--- src/rtl/fsmc_fifo_slave.sv ---
// FSMC register-mapped slave that buffers a streaming sample source in a FIFO the MCU drains over the bus.
// Optional macro FSMC_FIFO_IRQ_EN enables the THRESH register and the level/overflow interrupt.
module fsmc_fifo_slave #(
    parameter int DATA_WIDTH = 16,
    parameter int FIFO_DEPTH = 256,
    parameter int CS_INDEX   = 0,
    parameter int CS_WIDTH   = 4
) (
    input  logic                  clk,
    input  logic                  rst_n,
    input  logic [CS_WIDTH-1:0]   cs,
    input  logic                  addr_en,
    input  logic                  rd_en,
    input  logic                  wr_en,
    input  logic [DATA_WIDTH-1:0] bus_wdata,
    output logic [DATA_WIDTH-1:0] bus_rdata,
    input  logic                  in_valid,
    input  logic [DATA_WIDTH-1:0] in_data,
    output logic                  irq
);
    localparam int PW = $clog2(FIFO_DEPTH);
    localparam int LW = PW + 1;

    localparam logic [3:0] A_CTRL   = 4'h0;
    localparam logic [3:0] A_STAT   = 4'h1;
    localparam logic [3:0] A_LEVEL  = 4'h2;
    localparam logic [3:0] A_FIFO   = 4'h3;
    localparam logic [3:0] A_THRESH = 4'h4;
    localparam logic [3:0] A_DROPS  = 4'h5;

    logic [DATA_WIDTH-1:0] mem [FIFO_DEPTH];
    logic [3:0]            addr_q;
    logic                  owned;
    logic                  wr_en_q;
    logic                  capture_en;
    logic                  overflow;
    logic [DATA_WIDTH-1:0] drops;
    logic [PW-1:0]         wr_ptr;
    logic [PW-1:0]         rd_ptr;
    logic [LW-1:0]         level;
    logic [DATA_WIDTH-1:0] rdata_next;
    logic                  sel;
    logic                  reg_wr;
    logic                  flush;
    logic                  full;
    logic                  empty;
    logic                  pop;
    logic                  push_try;
    logic                  push;
    logic                  drop;
    logic                  unused_inputs;

`ifdef FSMC_FIFO_IRQ_EN
    logic [DATA_WIDTH-1:0] thresh;
    logic [DATA_WIDTH-1:0] level_ext;
`endif

    assign sel      = cs[CS_INDEX];
    assign reg_wr   = rd_en & sel;
    assign flush    = reg_wr && (addr_q == A_CTRL) && bus_wdata[1];
    assign full     = (level == LW'(FIFO_DEPTH));
    assign empty    = (level == '0);
    // owned remembers whether the most recent address phase (any slave) targeted us,
    // so another slave's read strobe on the shared wr_en never pops our FIFO
    assign pop      = wr_en_q && !wr_en && owned && (addr_q == A_FIFO) && !empty;
    assign push_try = in_valid & capture_en;
    assign push     = push_try & (!full | pop);
    assign drop     = push_try & full & !pop;
    assign unused_inputs = ^{cs, bus_wdata};

    always_ff @(posedge clk or negedge rst_n) begin
        if (!rst_n) begin
            addr_q     <= 4'hF;
            owned      <= 1'b0;
            wr_en_q    <= 1'b0;
            capture_en <= 1'b0;
            overflow   <= 1'b0;
            drops      <= '0;
            wr_ptr     <= '0;
            rd_ptr     <= '0;
            level      <= '0;
        end else begin
            wr_en_q <= wr_en;
            if (addr_en) begin
                owned <= sel;
                if (sel) addr_q <= bus_wdata[3:0];
            end
            if (reg_wr && addr_q == A_CTRL) capture_en <= bus_wdata[0];
            if (flush) begin
                wr_ptr   <= '0;
                rd_ptr   <= '0;
                level    <= '0;
                drops    <= '0;
                overflow <= 1'b0;
            end else begin
                if (push) wr_ptr <= wr_ptr + PW'(1);
                if (pop)  rd_ptr <= rd_ptr + PW'(1);
                if (push && !pop)      level <= level + LW'(1);
                else if (pop && !push) level <= level - LW'(1);
                // a drop in the same cycle as a W1C clear wins so no overflow goes unreported
                if (drop) begin
                    overflow <= 1'b1;
                    if (drops != '1) drops <= drops + DATA_WIDTH'(1);
                end else if (reg_wr && addr_q == A_STAT && bus_wdata[2]) begin
                    overflow <= 1'b0;
                end
            end
        end
    end

    always_ff @(posedge clk) begin
        if (push && !flush) mem[wr_ptr] <= in_data;
    end

`ifdef FSMC_FIFO_IRQ_EN
    assign level_ext = DATA_WIDTH'(level);

    always_ff @(posedge clk or negedge rst_n) begin
        if (!rst_n) begin
            thresh <= '0;
            irq    <= 1'b0;
        end else begin
            if (reg_wr && addr_q == A_THRESH) thresh <= bus_wdata;
            irq <= ((thresh != '0) && (level_ext >= thresh)) || overflow;
        end
    end
`else
    assign irq = 1'b0;
`endif

    always_comb begin
        rdata_next = '0;
        case (addr_q)
            A_CTRL:  rdata_next[0] = capture_en;
            A_STAT: begin
                rdata_next[0] = empty;
                rdata_next[1] = full;
                rdata_next[2] = overflow;
            end
            A_LEVEL: rdata_next = DATA_WIDTH'(level);
            A_FIFO:  rdata_next = empty ? '0 : mem[rd_ptr];
`ifdef FSMC_FIFO_IRQ_EN
            A_THRESH: rdata_next = thresh;
`endif
            A_DROPS: rdata_next = drops;
            default: rdata_next = '0;
        endcase
    end

    always_ff @(posedge clk or negedge rst_n) begin
        if (!rst_n) bus_rdata <= '0;
        else        bus_rdata <= rdata_next;
    end
endmodule

--- config.mk ---
export PLATFORM = ihp-sg13g2
export DESIGN_NAME = fsmc_fifo_slave
export DESIGN_NICKNAME = d
export VERILOG_FILES = /design/src/rtl/fsmc_fifo_slave.sv
export SDC_FILE = /design/constraint.sdc
export NUM_CORES = 2
export LEC_CHECK = 0
export BUFFER_PORTS_ARGS = -buffer_cell sg13g2_buf_2
export CAP_MARGIN = 25
export CORE_ASPECT_RATIO = 1.2
export CORE_MARGIN = 20
export CORE_UTILIZATION = 35
export DETAILED_ROUTE_END_ITERATION = 10
export PLACE_DENSITY = 0.53
export SYNTH_ARGS = -nofsm -noshare
export SYNTH_HDL_FRONTEND = slang
export SYNTH_SLANG_ARGS = --single-unit
--- constraint.sdc ---
create_clock -name clk -period 4.9 [get_ports clk]
set_input_delay 0.49 -clock clk [delete_from_list [all_inputs] [get_ports clk]]
set_output_delay 0.49 -clock clk [all_outputs]
set_load 0.005 [all_outputs]
==> Word level (Yosys, flattened, before mapping) <==
Memory sizes are Yosys's and may differ from the RTL's.
Index checks and enable logic that the tools add are counted.
{ "totals": {"romBits": 0, "elab_cells": 74, "latch_bits": 0, "mem_bits_rw": 4096, "reg_bits": 65, "n_memories": 1} }
{ "classes": {"order_cmp": 0, "n_addsub": 5, "eq_ne": 6, "reduce_logical": 27, "bitwise": 6, "multipliers": 0, "mux": 19, "n_shift": 0, "div": 0} }
{ "mem_list": {"columns": ["memory", "depth", "width", "rd", "rd_ports_with_merged_regs", "write_ports", "line_no", "text"], "rows": [
  ["mem", 256, 16, 1, 0, 1, "31", "logic [DATA_WIDTH-1:0] mem [FIFO_DEPTH];"]
]} }
{ "ops": {"columns": ["operator", "count"], "rows": [
  ["16-bit 2-to-1 mux", 4],
  ["13-bit one-hot mux with 3 select lines", 1],
  ["8-bit 2-to-1 mux", 4],
  ["9-bit 2-to-1 mux", 3],
  ["16-bit by 1-bit adder with 16-bit output, second input constant", 1],
  ["8-bit by 1-bit adder with 8-bit output, second input constant", 2],
  ["16-bit != test, second input constant", 1],
  ["1-bit logical AND", 11],
  ["9-bit by 1-bit adder with 9-bit output, second input constant", 1],
  ["9-bit equality test, second input constant", 1],
  ["9-bit zero test", 1],
  ["9-bit by 1-bit subtractor with 9-bit output, second input constant", 1],
  ["4-bit by 2-bit equality test with 1-bit output, second input constant", 2],
  ["2-bit one-hot mux with 4 select lines", 1],
  ["2-bit nonzero test", 4],
  ["1-bit zero test", 6],
  ["3-bit nonzero test", 2],
  ["1-bit AND", 5],
  ["1-bit 2-to-1 mux", 5],
  ["1-bit one-hot mux with 5 select lines", 1],
  ["4-bit by 1-bit equality test with 1-bit output, second input constant", 1],
  ["4-bit by 3-bit equality test with 1-bit output, second input constant", 1],
  ["4-bit zero test", 1],
  ["2-bit AND reduction", 2],
  ["1-bit bitwise OR", 1]
]} }

==> Logic depth before layout (Yosys ltp) <==
{ "depth": {"ltp_word": 12, "mapped_depth": 16, "depth_no_buf": 8} }

==> Least setup slack after synthesis <==
OpenSTA, ideal clock, no wires.
{ "synth_timing": {"kind": "input to register", "start": "in wr_en", "end": "mem mem[6][10]", "t_arrival_ps": 1907, "n_path_buf": 7, "setup_time_ps": 122, "path_slack_ps": 2871, "cell_stages": 14, "required_ps": 4778, "path_cell_list": "or4_1 > buf_4 > and3_2 > buf_8 > or3_1 > buf_4 > nor3_2 > nand2_1 > buf_4 > buf_16 > nor2_1 > buf_8 > buf_16 > mux2_1"} }
{ "synth_between": {"elab_chain_cells": 10} }
{ "synth_rtl": {"columns": ["item", "line_no", "text"], "rows": [
  ["from (decl)", "14", "input logic wr_en,"],
  ["1-bit zero test", "65", "assign pop = wr_en_q && !wr_en && owned && (addr_q == A_FIFO) && !empty;"],
  ["1-bit logical AND (4 in a row)", "65", null],
  ["1-bit bitwise OR", "67", "assign push = push_try & (!full | pop);"],
  ["1-bit AND", "67", null],
  ["1-bit logical AND", "112", "if (push && !flush) mem[wr_ptr] <= in_data;"],
  ["1-bit 2-to-1 mux", "112", null],
  ["1-bit 2-to-1 mux (implied by the code)", "112", null],
  ["to (decl)", "31", null]
]} }
No other way between the ends.

==> Worst setup path in the final report <==
{ "layout_timing": {"start": "reg rd_ptr[0]", "end": "reg bus_rdata[9]"} }
{ "layout_between": {"elab_chain_cells": 3} }
{ "layout_rtl": {"columns": ["item", "line_no", "text"], "rows": [
  ["from (decl)", "39", "logic [PW-1:0] rd_ptr;"],
  ["from (signal assigned)", "97", "if (pop) rd_ptr <= rd_ptr + PW'(1);"],
  ["memory 256 x 16 bit", null, null],
  ["16-bit 2-to-1 mux", "141", "A_FIFO: rdata_next = empty ? '0 : mem[rd_ptr];"],
  ["13-bit one-hot mux with 3 select lines", "133", "case (addr_q)"],
  ["net rdata_next[9]", "41", "logic [DATA_WIDTH-1:0] rdata_next;"],
  ["to (signal assigned)", "152", "else bus_rdata <= rdata_next;"],
  ["to (decl)", "16", "output logic [DATA_WIDTH-1:0] bus_rdata,"]
]} }
The timed path passes the listed nets, and every way through them passes these cells.
A chain may end at the register's enable or synchronous reset.

==> metrics <==
Final Hold Violating Endpoints 0; kind of cell adding the most delay to the critical path compound AO/OA/AOI/OAI gates; buffer cell driving the clock tree root sg13g2_buf_16; Setup CP Type reg2reg; type of the most critical hold path reg2reg; # port buffers 42; Sw Pwr between 0.015 and 0.02 W; Worst setup EP type register; worst-case register-to-register setup slack 0.96 ns; Highest Clock Rate 253.8 MHz; synthesized netlist cell count 13470; Max transition margin 46.47%; Max clock buf depth 5; violations in the final reports max-fanout violations; Worst Tran Pin Value 1.342 ns; Hold Path Origin mem[255][12]; Synth Register Bits 4161; Hold Path End mem[255][12]; total global routing track utilization 9.967%; cell breakdown of the critical path buf_2 -> buf_2 -> buf_2 -> buf_1 -> buf_1 -> mux4_1 -> nor2_1 -> o21ai_1 -> o21ai_1 -> o21ai_1 -> a22oi_1 -> a21oi_1 -> or3_1; clock buffers created by TritonCTS 718; count of warnings emitted by yosys 1; fraction of the yosys area taken by sequential cells 56.18%; netlist area before placement 362800 sq um; effective utilization at floorplan 35.15%; number of buffers and inverters on the critical path 5; routed wire length on Metal4 27220 um; peak fanout along the critical path 8; Final Max Slew Viols 0; # Taps 0; wire length of the first global-routing pass 1213000 um; final worst clock skew 0.03582 ns; number of detailed-route iterations in the first pass 5; most area-consuming cells after synthesis sg13g2_dfrbpq_1, sg13g2_mux2_1, sg13g2_mux4_1; number of setup violations in the final report 0; core region area 1032000 sq um; total Metal3 wirelength after detailed routing 400900 um; post-route DRC violation count 0; Worst-path clk slew 0.02 ns; detailed-placement wirelength estimate 675000 um; die boundary height 1155 um; TritonCTS clock tree done; combinational share of power 13.3%; clock network latency to the later pin of the worst-skew pair 0.60 ns; crit path launch type register; TritonCTS Sinks between 4000 and 5000; P_int 0.07543 W; net switching fraction of the power 18.60%; CP Data Required Time around 5.3 ns; area enclosed by the die boundary 1120000 sq um; fraction of final layout cells with drive strength greater than 1 5.673%; run status finished, violations left; FF-to-FF path depth 13; data arrival time of the critical path 4.35 ns; initial DRC count 6699; worst hold stages 1; Synth-to-Final Area Change 15.25%; row count between 200 and 300; final critical path time including I/O delays and setup a little under 4 ns; static leakage about 41000 nW; aggregate routed wire length 888800 um; library cell occupying the most area in the post-synthesis netlist sg13g2_dfrbpq_1; Yosys top cell area share 56.18%; cell type of the slowest stage on the worst timing path sg13g2_dfrbpq_1; longest individual stage delay on the worst path 0.48 ns; clock network fraction of design power roughly a third; sum of negative setup slack 0 ns; share of the clock period used by the worst path about four fifths; tightest hold margin 0.3113 ns; number of max-fanout violations in the final report 11; number of global-route vias before repair 127300; maximum number of pins on one net before global-route repair 17; via density per instance roughly 6.3; Die W 969.4 um; max-cap violations 0; largest vdd supply drop 4.988 mV; initial antenna violation count 65; final estimated routing congestion in global placement 0.4671; final routed wire length divided by cell count roughly 47 um; wire length on Metal2 460300 um; total via count after detailed routing 118900; total congestion overflow 0; count of antenna-violating nets left after detailed routing 0; number of H-tree levels 7; worst r2r src rd_ptr[0]; pwr dens 221.7 nW/um^2; number of nets in the layout 18840; number of I/O pins just under 60; worst reg2reg endpoint bus_rdata[9]; Avg Inst Size Synth 26.94 sq um; setup repair after global routing missed its margin no; Distinct cells, synth 38; power share of the sequential group between 50 and 60%
## cell usage after synthesis (all sizes together)
library cell	count
xor2	15
buf	1602
or3	16
nand3b	8
nor4	25
nand4	47
nand2	236
or2	26
nand3	151
o21ai	543
nor2b	36
mux2	4211
a21oi	85
dfrbpq	4161
and4	10
nor3	69
xnor2	22
inv	36
and3	12
and2	39
nand2b	477
a22oi	113
or4	9
tielo	1
tiehi	1
mux4	894
a221oi	190
a21o	45
nor2	386
## power by group through the flow
stage / clock network, W / registers [W] / logic, W
after floorplan: 0 / 0.0478 / 0.00933
after global placement: 0 / 0.0480 / 0.0124
after detailed placement: 0 / 0.0480 / 0.0124
after CTS: 0.0329 / 0.0476 / 0.0124
after global routing: 0.0342 / 0.0476 / 0.0131
final: 0.0327 / 0.0476 / 0.0124
## layout by cell type (no fill, tap or decap), types with 3 or more instances in the layout
cell / Yosys / routed
sg13g2_or4_1: 9 / 9
sg13g2_nand4_1: 47 / 47
sg13g2_nand3b_1: 8 / 8
sg13g2_and4_1: 10 / 10
sg13g2_or2_1: 26 / 26
sg13g2_nor4_2: 3 / 3
sg13g2_nor4_1: 22 / 22
sg13g2_nor3_1: 65 / 65
sg13g2_buf_8: 275 / 9
sg13g2_nand2b_2: 4 / 4
sg13g2_dlygate4sd3_1: 0 / 13
sg13g2_buf_4: 218 / 36
sg13g2_o21ai_1: 543 / 543
sg13g2_buf_16: 149 / 728
sg13g2_xor2_1: 15 / 15
sg13g2_nand2b_1: 473 / 473
sg13g2_and3_1: 11 / 11
sg13g2_nand2_1: 236 / 236
sg13g2_a221oi_1: 190 / 190
sg13g2_a21o_1: 45 / 45
sg13g2_tiehi: 1 / 4096
sg13g2_a22oi_1: 113 / 113
sg13g2_or3_1: 16 / 16
sg13g2_buf_1: 644 / 1833
sg13g2_nor3_2: 4 / 4
sg13g2_buf_2: 316 / 228
sg13g2_nor2_1: 332 / 332
sg13g2_antennanp: 0 / 38
sg13g2_and2_1: 39 / 39
sg13g2_nor2_2: 54 / 54
sg13g2_inv_1: 36 / 37
sg13g2_mux2_1: 4211 / 4211
sg13g2_xnor2_1: 22 / 22
sg13g2_dfrbpq_1: 4161 / 4161
sg13g2_nor2b_1: 36 / 36
sg13g2_a21oi_1: 85 / 85
sg13g2_nand3_1: 151 / 151
sg13g2_mux4_1: 894 / 894
## per-layer routing
| metal | GRT usage, % | up-vias | share of wire [%] |
|---|---|---|---|
| Metal5 | 0.006548 | - | 0.052 |
| Metal4 | 0.3386 | 26 | 3.1 |
| Metal3 | 16.48 | 2036 | 45 |
| Metal2 | 23.65 | 56920 | 52 |
| Metal1 | - | 59970 | - |
## cells by family after synthesis
logic type / Yosys count / share of synthesized area [%]
XOR/XNOR: 37 / 0.1480
buffers and inverters: 1638 / 6.655
AND/OR/NAND/NOR: 1547 / 3.735
other: 2 / 0.004001
AO/OA/AOI/OAI: 976 / 2.826
flip-flops: 4161 / 56.18
multiplexers: 5105 / 30.45
## worst max path at each step
| stage | from | to | slack [ns] | cells past startpoint |
|---|---|---|---|---|
| after detailed placement | rd_ptr[0] | bus_rdata[15] | 0.92 | 13 |
| after global routing | rd_ptr[0] | bus_rdata[15] | 0.66 | 13 |
| after CTS | rd_ptr[0] | bus_rdata[15] | 0.86 | 13 |
| final | rd_ptr[0] | bus_rdata[9] | 0.96 | 13 |
| after global placement | rd_ptr[2] | bus_rdata[9] | 0.81 | 11 |
| after floorplan | wr_en | mem[6][10] | 2.87 | 14 |
## state kept, by name, summed over array words and instances, names as in the netlist
| name | flops |
|---|---|
| wr_ptr | 8 |
| capture_en | 1 |
| owned | 1 |
| bus_rdata | 16 |
| drops | 16 |
| overflow | 1 |
| wr_en_q | 1 |
| addr_q | 4 |
| rd_ptr | 8 |
| level | 9 |
| mem | 4096 |
## area by class of cell
class | instances | area [sq um]
fill | 59770 | 614100
sequential | 4161 | 203800
multi-input combinational | 7665 | 134800
clock buffer | 728 | 33020
tie | 4097 | 29730
timing repair buffer | 2119 | 16320
antenna | 38 | 206.8
inverter | 36 | 196.0
clock inverter | 1 | 5.443
## metrics by stage
step           instances  total power (W)  cell area (sq um)  setup slack (ns)  util (%)
6_report           18850          0.09271             418100            0.9606     40.51
5_1_grt            18820          0.09496             418000            0.6573     40.49
4_1_cts            18810          0.09288             417900            0.8618     40.49
3_5_place_dp       18070          0.06034             384700            0.9241     37.27
3_3_place_gp       18060          0.06035             384700            0.8074     37.27
2_1_floorplan      17560          0.05713             392500             2.871         -
## repair_timing
action,in CTS,in global routing
hold endpoints to repair,16,1
gates resized for setup,0,0
setup buffers,0,0
hold buffers,12,1
Power figures use the tool's default switching activity.
